==> config.mk <==
export PLATFORM = asap7
export DESIGN_NAME = prod_accum_flat
export DESIGN_NICKNAME = d
export VERILOG_FILES = /design/src/rtl/prod_accum_if.sv /design/src/rtl/prod_accum.sv /design/src/flat_wrapper.sv
export SDC_FILE = /design/constraint.sdc
export NUM_CORES = 1
export LEC_CHECK = 0
export BUFFER_PORTS_ARGS = -buffer_cell BUFx2_ASAP7_75t_R
export CAP_MARGIN = 30
export CORE_MARGIN = 1.5
export CORE_UTILIZATION = 48
export CORNER = TC
export CTS_BUF_LIST = BUFx16f_ASAP7_75t_R
export CTS_CLUSTER_DIAMETER = 20
export DETAILED_ROUTE_END_ITERATION = 8
export GPL_ROUTABILITY_DRIVEN = 0
export PLACE_DENSITY = 0.82
export SLEW_MARGIN = 25
export SYNTH_ARGS = -nofsm -noshare
export SYNTH_HDL_FRONTEND = slang
export SYNTH_SLANG_ARGS = --single-unit
==> constraint.sdc <==
# times in ps, capacitances in fF
create_clock -name clk -period 795 [get_ports clk]
set_clock_uncertainty 5 [all_clocks]
set_input_delay 0 -clock clk [delete_from_list [all_inputs] [get_ports clk]]
set_output_delay 0 -clock clk [all_outputs]
set_load 3 [all_outputs]
==> src/rtl/prod_accum_if.sv <==
// Product/result bus between the multiplier side and prod_accum.
//   master : producer/consumer side (drives clr, len, prod, prod_valid, out_ready)
//   slave  : prod_accum side (drives prod_ready, acc_out, out_valid, ovf, cnt)
// Signals:
//   clr        synchronous frame abort
//   len        products per frame, sampled on the first product of a frame
//   prod       unsigned product, prod_valid/prod_ready handshake
//   acc_out    frame sum, out_valid/out_ready handshake
//   ovf        sticky carry-out of the accumulator for the current frame
//   cnt        products accepted in the current frame
interface prod_accum_if #(
  parameter int PW    = 32,
  parameter int GUARD = 8,
  parameter int LEN_W = 8
);
  localparam int AW = PW + GUARD;

  logic             clr;
  logic [LEN_W-1:0] len;
  logic [PW-1:0]    prod;
  logic             prod_valid;
  logic             prod_ready;
  logic [AW-1:0]    acc_out;
  logic             out_valid;
  logic             out_ready;
  logic             ovf;
  logic [LEN_W-1:0] cnt;

  modport master (
    output clr, len, prod, prod_valid, out_ready,
    input  prod_ready, acc_out, out_valid, ovf, cnt
  );

  modport slave (
    input  clr, len, prod, prod_valid, out_ready,
    output prod_ready, acc_out, out_valid, ovf, cnt
  );
endinterface

==> src/rtl/prod_accum.sv <==
// Frame accumulator for multiplier products (dot-product / MAC datapath).
// Sums a frame of L consecutive unsigned products into an AW = PW+GUARD bit
// register and offers the sum on a valid/ready output.
// Ports:
//   clk  rising-edge clock
//   rst  synchronous active-high reset
//   bus  prod_accum_if slave modport (product input, result output, clr,
//        len, ovf, cnt)
module prod_accum #(
  parameter int PW    = 32,
  parameter int GUARD = 8,
  parameter int LEN_W = 8
) (
  input  logic           clk,
  input  logic           rst,
  prod_accum_if.slave    bus
);
  localparam int AW = PW + GUARD;

  typedef enum logic [1:0] {IDLE, ACCUM, DONE} state_t;

  state_t           state_reg;
  logic [AW-1:0]    acc_reg;
  logic             ovf_reg;
  logic             out_valid_reg;
  logic [LEN_W-1:0] cnt_reg;
  logic [LEN_W-1:0] len_reg;

  logic             accept;
  logic [AW:0]      sum_ext;
  logic [LEN_W-1:0] len_eff;
  logic [LEN_W-1:0] cnt_inc;

  // Ready is decoded from state only, so it never combinationally follows
  // prod_valid or out_ready.
  assign bus.prod_ready = (state_reg != DONE);
  assign accept         = bus.prod_valid && bus.prod_ready;

  // One extra bit captures the carry out of the accumulator.
  assign sum_ext = {1'b0, acc_reg} + (AW+1)'(bus.prod);

  // A zero frame length is treated as a single-product frame.
  assign len_eff = (bus.len == '0) ? LEN_W'(1) : bus.len;
  assign cnt_inc = cnt_reg + LEN_W'(1);

  always_ff @(posedge clk) begin
    if (rst || bus.clr) begin
      // clr is a full return to the reset state; any product or result
      // handshake in the same cycle is discarded.
      state_reg     <= IDLE;
      acc_reg       <= '0;
      ovf_reg       <= 1'b0;
      out_valid_reg <= 1'b0;
      cnt_reg       <= '0;
      len_reg       <= '0;
    end else begin
      case (state_reg)
        IDLE: begin
          if (accept) begin
            acc_reg <= AW'(bus.prod);
            ovf_reg <= 1'b0;
            cnt_reg <= LEN_W'(1);
            len_reg <= len_eff;
            if (len_eff == LEN_W'(1)) begin
              state_reg     <= DONE;
              out_valid_reg <= 1'b1;
            end else begin
              state_reg <= ACCUM;
            end
          end
        end

        ACCUM: begin
          if (accept) begin
            acc_reg <= sum_ext[AW-1:0];
            ovf_reg <= ovf_reg | sum_ext[AW];
            cnt_reg <= cnt_inc;
            if (cnt_inc == len_reg) begin
              state_reg     <= DONE;
              out_valid_reg <= 1'b1;
            end
          end
        end

        DONE: begin
          // prod_ready is low here, so a new frame can only start on the
          // cycle after the result is taken.
          if (out_valid_reg && bus.out_ready) begin
            state_reg     <= IDLE;
            out_valid_reg <= 1'b0;
            acc_reg       <= '0;
            ovf_reg       <= 1'b0;
            cnt_reg       <= '0;
          end
        end

        default: begin
          state_reg     <= IDLE;
          out_valid_reg <= 1'b0;
        end
      endcase
    end
  end

  assign bus.acc_out   = acc_reg;
  assign bus.out_valid = out_valid_reg;
  assign bus.ovf       = ovf_reg;
  assign bus.cnt       = cnt_reg;
endmodule

==> src/flat_wrapper.sv <==
// flat-port wrapper written by rule: the top's interface ports become plain ports
module prod_accum_flat 
#(
  parameter int PW    = 32,
  parameter int GUARD = 8,
  parameter int LEN_W = 8
)
  (clk, rst, bus_clr, bus_len, bus_prod, bus_prod_valid, bus_out_ready, bus_prod_ready, bus_acc_out, bus_out_valid, bus_ovf, bus_cnt);
  prod_accum_if #(.PW(PW), .GUARD(GUARD), .LEN_W(LEN_W)) bus_i ();
  input  logic clk;
  input  logic rst;
  input wire logic [$bits(bus_i.clr)-1:0] bus_clr;
  input wire logic [$bits(bus_i.len)-1:0] bus_len;
  input wire logic [$bits(bus_i.prod)-1:0] bus_prod;
  input wire logic [$bits(bus_i.prod_valid)-1:0] bus_prod_valid;
  input wire logic [$bits(bus_i.out_ready)-1:0] bus_out_ready;
  output wire logic [$bits(bus_i.prod_ready)-1:0] bus_prod_ready;
  output wire logic [$bits(bus_i.acc_out)-1:0] bus_acc_out;
  output wire logic [$bits(bus_i.out_valid)-1:0] bus_out_valid;
  output wire logic [$bits(bus_i.ovf)-1:0] bus_ovf;
  output wire logic [$bits(bus_i.cnt)-1:0] bus_cnt;
  assign bus_i.clr = bus_clr;
  assign bus_i.len = bus_len;
  assign bus_i.prod = bus_prod;
  assign bus_i.prod_valid = bus_prod_valid;
  assign bus_i.out_ready = bus_out_ready;
  assign bus_prod_ready = bus_i.prod_ready;
  assign bus_acc_out = bus_i.acc_out;
  assign bus_out_valid = bus_i.out_valid;
  assign bus_ovf = bus_i.ovf;
  assign bus_cnt = bus_i.cnt;
  prod_accum #(.PW(PW), .GUARD(GUARD), .LEN_W(LEN_W)) u_core (.clk(clk), .rst(rst), .bus(bus_i));
endmodule
==> flow_metrics.tcl, run 1 <==
set metrics [dict create \
    tritoncts.num_buffers 9 \
    cp_slowest_cell "DFFHQNx1" \
    core_um2 177 \
    initial_core_util 0.489 \
    grt_pass1_vias 6635 \
    routedWlPerCell_um 2.12 \
    grt_first_pass_wirelength_mm 3.18 \
    fin_nets 909 \
    overflow 0 \
    cts_tree "done" \
    seqPwrFrac 0.314 \
    clk_pin_slew_worst_paths_ps 11 \
    drt_first_pass_iters 4 \
    syn_area_per_cell_um2 0.115 \
    synthFlopType "DFFHQNx1" \
    yosysMostFrequentCell "AO21x1" \
    num_vias 7278 \
    synth-seq-cells 60 \
    maxSlewHeadroom 0.447 \
    rsz0062_at_grt "no" \
    crit_type "reg -> reg" \
    totalWireLength_mm 2.05 \
    synthDistinctLibCells 37 \
    seq_area_frac_synth 0.202 \
    status "complete, no violations" \
    timing.final.ws_setup_ps 309 \
    crit_chain "INVx1 > NAND2x1 > AOI21x1 > AO21x1 > AO21x1 > OR5x1 > OA21x2 > OA21x2" \
    dp_hpwl_mm 1.55 \
    post-route-min-period_ps 486 \
    die-area_um2 270 \
    critPathLaunchType "flop" \
    fin_crit_sh 0.612 \
    ir_worst_vdd_v 0.00124 \
    p_int_uw 216 \
    dp_slack_ps 316 \
    p_comb_frac 0.275 \
    post-route-util 0.566 \
    grt_usage 0.0915 \
    yosys_warnings 1 \
    dieHeight_um 16.4 \
    cts.sinks 60 \
    finalMaxSlewViolations 0 \
    p_total_uw 311 \
    sw_frac_of_total 0.303 \
    synthesis.area_um2 86.7 \
    ios 96 \
    yosys-top-cells-count "76 x AO21x1, 72 x AND2x2, 70 x INVx1, 60 x DFFHQNx1, 51 x XNOR2x2" \
    multiInputGateArea_um2 62.9 \
    syn_inst 754 \
    synth.largest_area_cell "DFFHQNx1" \
    ant_nets 0 \
    clk_latency_ps 49 \
    drive_above_1_share 0.467 \
    synth-async-reset-ratio 0 \
    worstMarginPinSlew_ps 177 \
    final-hold-violation-count 0 \
    cts_resized 0 \
    drv_cap 0 \
    syn2layout_area_growth_pct 15.6 \
    p_switching_uw 94.2 \
    cts_max_level 3 \
    crit_arrival_ps 525 \
    portBuffers 95 \
    root_buffer "BUFx16f" \
    hold_class "in -> reg" \
    syn_nets 800 \
    seq_area_um2 17.5 \
    setup_viol 0 \
    drc 0 \
    drt_iter0_markers 166 \
    cpPeakStageDelay_ps 116 \
    synth_top_cell_area_share 0.202 \
    crit_fanout 25 \
    p_per_area_nw_per_um2 3100 \
    fin_setup_tns_ps 0 \
    fillers 921 \
    largest_reg_flops 40 \
    cts_buffer_depth 2 \
    die_w_um 16.4 \
    pwr-share-clk 0.411 \
    ys_top_cells_by_area "DFFHQNx1 20%, XNOR2x2 9.4%, AO21x1 7.7%, AND2x2 7.3%, OA211x2 4.8%" \
    worstPathRequired_ps 833 \
    grt_max_degree 48 \
    end_kind "flop" \
    leakage_uw 0.0956 \
    rows 49 \
    diodes 0 \
    clock.fmax_mhz 2060 \
    via_per_inst 7.53 \
]
-- layer usage --
metal / wire length (µm) / GRT usage
M5: 77 / 0.0241
M3: 997 / 0.186
M2: 764 / 0.205
M7: 0 / 0
M4: 210 / 0.0284
M6: 0 / 0
-- cell usage in the layout (no fill, tap or decap), types with 3 or more instances in the layout --
| cell | synthesis | layout |
|---|---|---|
| XNOR2x2 | 51 | 51 |
| INVx1 | 70 | 71 |
| AOI211x1 | 3 | 3 |
| XOR2x2 | 12 | 12 |
| NOR2x1 | 29 | 29 |
| OAI21x1 | 21 | 21 |
| AO21x1 | 76 | 76 |
| AO32x1 | 8 | 8 |
| XNOR2x1 | 3 | 3 |
| AND5x1 | 3 | 3 |
| AND2x2 | 72 | 72 |
| INVx2 | 11 | 12 |
| DFFHQNx1 | 60 | 60 |
| BUFx16f | 0 | 9 |
| OR3x1 | 32 | 32 |
| OR5x1 | 5 | 5 |
| BUFx2 | 31 | 127 |
| NAND3x1 | 6 | 6 |
| NAND2x1 | 41 | 41 |
| OR4x1 | 7 | 7 |
| OR2x2 | 10 | 10 |
| MAJx2 | 23 | 23 |
| INVx3 | 2 | 5 |
| OA211x2 | 36 | 36 |
| AO22x1 | 4 | 4 |
| AND4x1 | 21 | 21 |
| AND3x1 | 37 | 37 |
| AOI21x1 | 14 | 14 |
| OA21x2 | 36 | 36 |
| AO221x1 | 18 | 18 |
-- power by group through the flow --
| stage | combinational, µW | sequential [µW] | clock, µW |
|---|---|---|---|
| 2_1_floorplan | 68.2 | 99.0 | 0 |
| 3_3_place_gp | 81.3 | 99.7 | 0 |
| 3_5_place_dp | 82.1 | 99.7 | 0 |
| 4_1_cts | 85.0 | 97.7 | 128 |
| 5_1_grt | 88.9 | 97.8 | 132 |
| 6_report | 85.3 | 97.7 | 128 |
-- path summary, 6_finish.rpt --
check                           start                     end  slack, ps  cells past startpoint
setup / recovery  u_core.state_reg[1]  u_core.bus.acc_out[39]        309                      8
hold / removal           bus_prod[27]  u_core.bus.acc_out[27]          2                      3
setup reg to reg  u_core.state_reg[1]  u_core.bus.acc_out[39]        309                      8
hold reg to reg        u_core.bus.ovf          u_core.bus.ovf         48                      1
-- stage by stage --
| stage | hold WS [ps] | std cells | instance area [µm²] |
|---|---|---|---|
| floorplan | 2.82 | 754 | 86.7 |
| global placement | 21.1 | 916 | 94.2 |
| detailed placement | 22.1 | 918 | 94.5 |
| CTS | 1.74 | 966 | 100 |
| global route | 3.28 | 966 | 100 |
| finish | 2.40 | 966 | 100 |
-- what timing repair did --
action,CTS,global route
setup endpoints to repair,0,0
setup buffers,0,0
hold endpoints to repair,20,0
hold buffers,32,0
-- kinds of logic after synthesis --
family          share of synthesized area
simple gates                        0.282
compound gates                      0.284
buf+inv                            0.0725
xor+xnor                            0.123
flops                               0.202
fa+ha+maj                          0.0372
-- critical path: cells and delay by family (launching register included) --
kind | cells | cell delay, ps
AO/OA/AOI/OAI | 5 | 190
buffers and inverters | 1 | 55
flip-flops | 1 | 116
AND/OR/NAND/NOR | 2 | 106
-- final cells by class --
type / instances / share of cell area
timing repair buffer: 131 / 0.0970
clock inverter: 7 / 0.00524
sequential: 60 / 0.175
multi-input combinational: 578 / 0.627
inverter: 83 / 0.0384
clock buffer: 9 / 0.0288
tap: 98 / 0.0285
Power figures use the tool's default switching activity.
==> run 2: changes to the inputs <==
--- a/config.mk
+++ b/config.mk
@@ -14,7 +14,7 @@
 export CTS_CLUSTER_DIAMETER = 20
 export DETAILED_ROUTE_END_ITERATION = 8
 export GPL_ROUTABILITY_DRIVEN = 0
-export PLACE_DENSITY = 0.82
+export PLACE_DENSITY = 0.85
 export SLEW_MARGIN = 25
 export SYNTH_ARGS = -nofsm -noshare
 export SYNTH_HDL_FRONTEND = slang
==> constraint.sdc (replaced) <==
# times in ps, capacitances in fF
create_clock -name clk -period 410 [get_ports clk]
set_clock_uncertainty 5 [all_clocks]
set_input_delay 0 -clock clk [delete_from_list [all_inputs] [get_ports clk]]
set_output_delay 0 -clock clk [all_outputs]
set_load 3 [all_outputs]
==> flow_metrics.tcl, run 2 (same netlist as run 1, synthesis figures left out) <==
set metrics [dict create \
    num_vias 7501 \
    ios 96 \
    fillers 928 \
    drc 0 \
    grt_first_pass_wirelength_mm 3.26 \
    critPathLaunchType "flop" \
    r2r-start "u_core.bus.acc_out[0]" \
    p_total_uw 633 \
    dieHeight_um 16.4 \
    finalMaxSlewViolations 0 \
    syn2layout_area_growth_pct 18.7 \
    pwr-share-clk 0.431 \
    hold_path_depth 3 \
    drt_first_pass_iters 4 \
    top_layer "M5" \
    root_buffer "BUFx16f" \
    clock.fmax_mhz 2460 \
    hold_slack_ps 4.22 \
    tritoncts.num_buffers 9 \
    multiInputGateArea_um2 63.0 \
    reg2regPathDepth 12 \
    p_comb_frac 0.272 \
    die_w_um 16.4 \
    wl_m2_um 770 \
    r2r_end "u_core.bus.acc_out[33]" \
    fin_nets 935 \
    p_switching_uw 192 \
    grt_pass1_vias 6737 \
    drt_iter0_markers 208 \
    worstPathRequired_ps 448 \
    cts_tree "done" \
    rows 49 \
    overflow 0 \
    status "complete, no violations" \
    maxSlewHeadroom 0.607 \
    core_um2 177 \
    drv_cap 0 \
    post_layout_nonfiller_instances 992 \
    cts.sinks 60 \
    dp_hpwl_mm 1.58 \
    fin_crit_sh 0.991 \
    wl_m3_um 986 \
    routedWlPerCell_um 2.11 \
    rsz0062_at_grt "yes" \
    crit_fanout 4 \
    largest_reg_flops 40 \
    end_kind "flop" \
    portBuffers 95 \
    cts_buffer_depth 2 \
    leakage_uw 0.101 \
    dp_cells 939 \
    r2r_setup_slack_ps 4 \
    setup_viol 0 \
    dp_slack_ps -5.40 \
    seqPwrFrac 0.297 \
    final-hold-violation-count 0 \
    crit_type "reg -> reg" \
    sw_frac_of_total 0.304 \
    route.m4.wl_um 253 \
    placed_area_um2 96.3 \
    holdPathEnd "u_core.bus.cnt[7]" \
    crit_arrival_ps 444 \
    clk_pin_slew_worst_paths_ps 11 \
    ant_nets 0 \
    totalWireLength_mm 2.09 \
    finalInstanceArea_um2 103 \
    drive_above_1_share 0.487 \
    most-common-layout-cells "129 x BUFx2, 75 x AO21x1, 72 x AND2x2" \
    seq_area_um2 17.5 \
    diodes 0 \
    cts_max_level 3 \
    p_int_uw 440 \
    post-route-min-period_ps 406 \
    grt_usage 0.0934 \
    p_per_area_nw_per_um2 6150 \
    die-area_um2 270 \
    clk_latency_ps 49 \
    grt_max_degree 36 \
    min_from "bus_prod_valid" \
    via_per_inst 7.56 \
    layout_commonest_cell "BUFx2" \
    ir_worst_vdd_v 0.00310 \
    initial_core_util 0.489 \
    timing.final.ws_setup_ps 3.86 \
    hold_class "in -> reg" \
    worstMarginPinSlew_ps 126 \
]
==> run 2: cell types whose count changed in the layout (fill, tap and decap cells not counted), sizes merged <==
cell	delta
INV	-1
BUF	+27
==> run 2: how the worst max path moves through the flow <==
stage                                        end             startpoint
after floorplan           u_core.bus.acc_out[28]  u_core.bus.acc_out[0]
after global placement    u_core.bus.acc_out[28]  u_core.bus.acc_out[0]
after detailed placement  u_core.bus.acc_out[34]  u_core.bus.acc_out[0]
after CTS                 u_core.bus.acc_out[28]  u_core.bus.acc_out[0]
after global routing      u_core.bus.acc_out[33]  u_core.bus.acc_out[0]
final                     u_core.bus.acc_out[33]  u_core.bus.acc_out[0]
==> run 2: power groups by stage <==
stage / combinational (µW) / sequential (µW) / clock, µW
floorplan: 132 / 192 / 0
CTS: 170 / 188 / 274
detailed placement: 164 / 192 / 0
global placement: 163 / 192 / 0
finish: 172 / 188 / 273
global route: 179 / 188 / 280
==> run 2: timing repair <==
item | in CTS | in global routing
pin swaps | 7 | 4
hold endpoints to repair | 21 | 0
setup buffers | 1 | 2
gates cloned | 0 | 0
hold buffers | 34 | 0
endpoints found under the setup margin | 4 | 8
gates resized for setup | 0 | 1
==> run 2: through the flow <==
stage               utilization  setup TNS [ps]
finish                    0.580               0
global route              0.580           -17.4
detailed placement        0.543           -13.4
floorplan                     -           -20.5
global placement          0.543           -1.10
CTS                       0.579           -9.05
==> run 2: critical path, stage by stage (launching register included) <==
cell	delay [ps]
DFFHQNx1	57
INVx2	16
NAND2x2	15
FAx1	21
MAJx2	34
OA21x2	28
OA211x2	34
OA21x2	25
OR5x1	49
AO31x2	32
NAND3x1	24
XNOR2x2	41
AND2x2	18
==> run 2: area by class of cell <==
| cell class | instances | area share |
|---|---|---|
| clock buffers | 10 | 0.0312 |
| clock inverters | 6 | 0.00539 |
| inverters | 83 | 0.0374 |
| multi-input cells | 578 | 0.613 |
| flip-flops and latches | 60 | 0.170 |
| well taps | 98 | 0.0278 |
| repair buffers | 157 | 0.115 |
==> run 2: per-layer routing <==
layer,GRT usage,vias up
M6,0,0
M3,0.185,537
M4,0.0303,74
M1,-,2921
M2,0.214,3969
M5,0.0241,0
M7,0,-
==> run 3: changes to the inputs <==
--- a/config.mk
+++ b/config.mk
@@ -13,8 +13,7 @@
 export CTS_BUF_LIST = BUFx16f_ASAP7_75t_R
 export CTS_CLUSTER_DIAMETER = 20
 export DETAILED_ROUTE_END_ITERATION = 8
-export GPL_ROUTABILITY_DRIVEN = 0
-export PLACE_DENSITY = 0.85
+export PLACE_DENSITY = 0.71
 export SLEW_MARGIN = 25
 export SYNTH_ARGS = -nofsm -noshare
 export SYNTH_HDL_FRONTEND = slang
==> flow_metrics.tcl, run 3 (same netlist as run 1, synthesis figures left out) <==
set metrics [dict create \
    reg2regPathDepth 11 \
    status "finished, violations left" \
    post_layout_nonfiller_instances 1001 \
    cts_buffer_depth 2 \
    hold_slack_ps 6.06 \
    drc 0 \
    grt_max_degree 35 \
    tritoncts.num_buffers 9 \
    overflow 0 \
    timing.final.ws_setup_ps -2.23 \
    pwr-share-clk 0.454 \
    worstMarginPinSlew_ps 212 \
    dieHeight_um 16.4 \
    p_per_area_nw_per_um2 6390 \
    routedWlPerCell_um 2.21 \
    totalWireLength_mm 2.21 \
    portBuffers 95 \
    drt_first_pass_iters 4 \
    core_um2 177 \
    largest_reg_flops 40 \
    drive_above_1_share 0.493 \
    rows 49 \
    p_total_uw 665 \
    ir_worst_vdd_v 0.00227 \
    dp_cells 943 \
    post-route-min-period_ps 412 \
    cts_tree "done" \
    violations "setup timing" \
    maxSlewHeadroom 0.337 \
    ios 96 \
    finalInstanceArea_um2 104 \
    die_w_um 16.4 \
    p_comb_frac 0.262 \
    root_buffer "BUFx16f" \
    grt_pass1_vias 7207 \
    rsz0062_at_grt "yes" \
    gp_congestion 0.561 \
    hold_class "in -> reg" \
    grt_usage 0.0988 \
    drv_cap 0 \
    placed_area_um2 96.6 \
    finalMaxSlewViolations 0 \
    cts.sinks 60 \
    setup_viol 4 \
    clk_latency_ps 48 \
    initial_core_util 0.489 \
    ant_nets 0 \
    dp_hpwl_mm 1.69 \
    fin_nets 944 \
    end_kind "flop" \
    leakage_uw 0.103 \
    p_switching_uw 191 \
    final-hold-violation-count 0 \
    num_vias 7658 \
    sw_frac_of_total 0.288 \
    most-common-layout-cells "128 x BUFx2, 75 x AO21x1, 72 x AND2x2" \
    hold_path_depth 4 \
    crit_fanout 4 \
    syn2layout_area_growth_pct 20.1 \
    crit_type "reg -> reg" \
    cts_max_level 3 \
    layout_commonest_cell "BUFx2" \
    die-area_um2 270 \
    fin_crit_sh 1.01 \
    diodes 0 \
    via_per_inst 7.65 \
    drt_iter0_markers 177 \
    p_int_uw 473 \
    grt_first_pass_wirelength_mm 3.47 \
    critPathLaunchType "flop" \
    clk_pin_slew_worst_paths_ps 12 \
    crit_arrival_ps 441 \
    worstPathRequired_ps 439 \
    clock.fmax_mhz 2430 \
    seqPwrFrac 0.284 \
]
==> run 3: cell types whose count changed in the layout (fill, tap and decap cells not counted), sizes merged <==
| cell | change |
|---|---|
| BUF | +11 |
| INV | -2 |
==> run 3: layer usage <==
layer	wire, µm	vias to the layer above	global-route usage
M1	-	2940	-
M2	811	4150	0.217
M3	1100	498	0.207
M4	215	70	0.0240
M5	83	0	0.0294
M6	0	0	0
M7	0	-	0
==> run 3: power groups by stage <==
| stage | registers (µW) | clock network, µW | logic, µW |
|---|---|---|---|
| after global placement | 192 | 0 | 164 |
| after global routing | 189 | 309 | 181 |
| after detailed placement | 192 | 0 | 165 |
| after floorplan | 192 | 0 | 132 |
| after CTS | 188 | 303 | 172 |
| final | 188 | 302 | 174 |
==> run 3: timing repair <==
action                                  CTS  global route
setup buffers                             5             4
endpoints found under the hold margin    21             0
endpoints found under the setup margin   10            16
pin swaps                                29            22
resized for setup                         1             1
hold buffers                             33             0
==> run 3: final timing paths <==
check                             start                     end  slack (ps)
hold / removal            bus_out_ready     u_core.state_reg[1]           6
setup reg to reg  u_core.bus.acc_out[0]  u_core.bus.acc_out[39]          -2
hold reg to reg          u_core.bus.ovf          u_core.bus.ovf          49
setup / recovery  u_core.bus.acc_out[0]  u_core.bus.acc_out[39]          -2
==> run 3: stage by stage <==
stage / TNS, ps / util / worst slack (ps)
6_report: -5.76 / 0.587 / -2.23
5_1_grt: -95.7 / 0.587 / -12.8
4_1_cts: -26.3 / 0.585 / -9.49
3_5_place_dp: -54.7 / 0.545 / -11.9
3_3_place_gp: -11.9 / 0.545 / -5.57
2_1_floorplan: -20.5 / - / -11.0
==> run 3: layout make-up <==
type                    instances  area, µm²
clock buffers                  12       3.85
clock inverters                 4      0.379
fillers                       951       73.1
inverters                      83       3.85
multi-input cells             578       63.0
flip-flops and latches         60       17.5
well taps                      98       2.86
repair buffers                166       12.7
==> run 3: worst max-delay path: stages, from the launching register on <==
cell and delay (ps):
DFFHQNx1 57, INVx2 17, BUFx3 22, AO222x2 37, OA211x2 37, AO221x2 42, AO31x2 24, AO21x1 27
AO221x2 48, AOI21x1 28, OA21x2 30, OA21x2 20
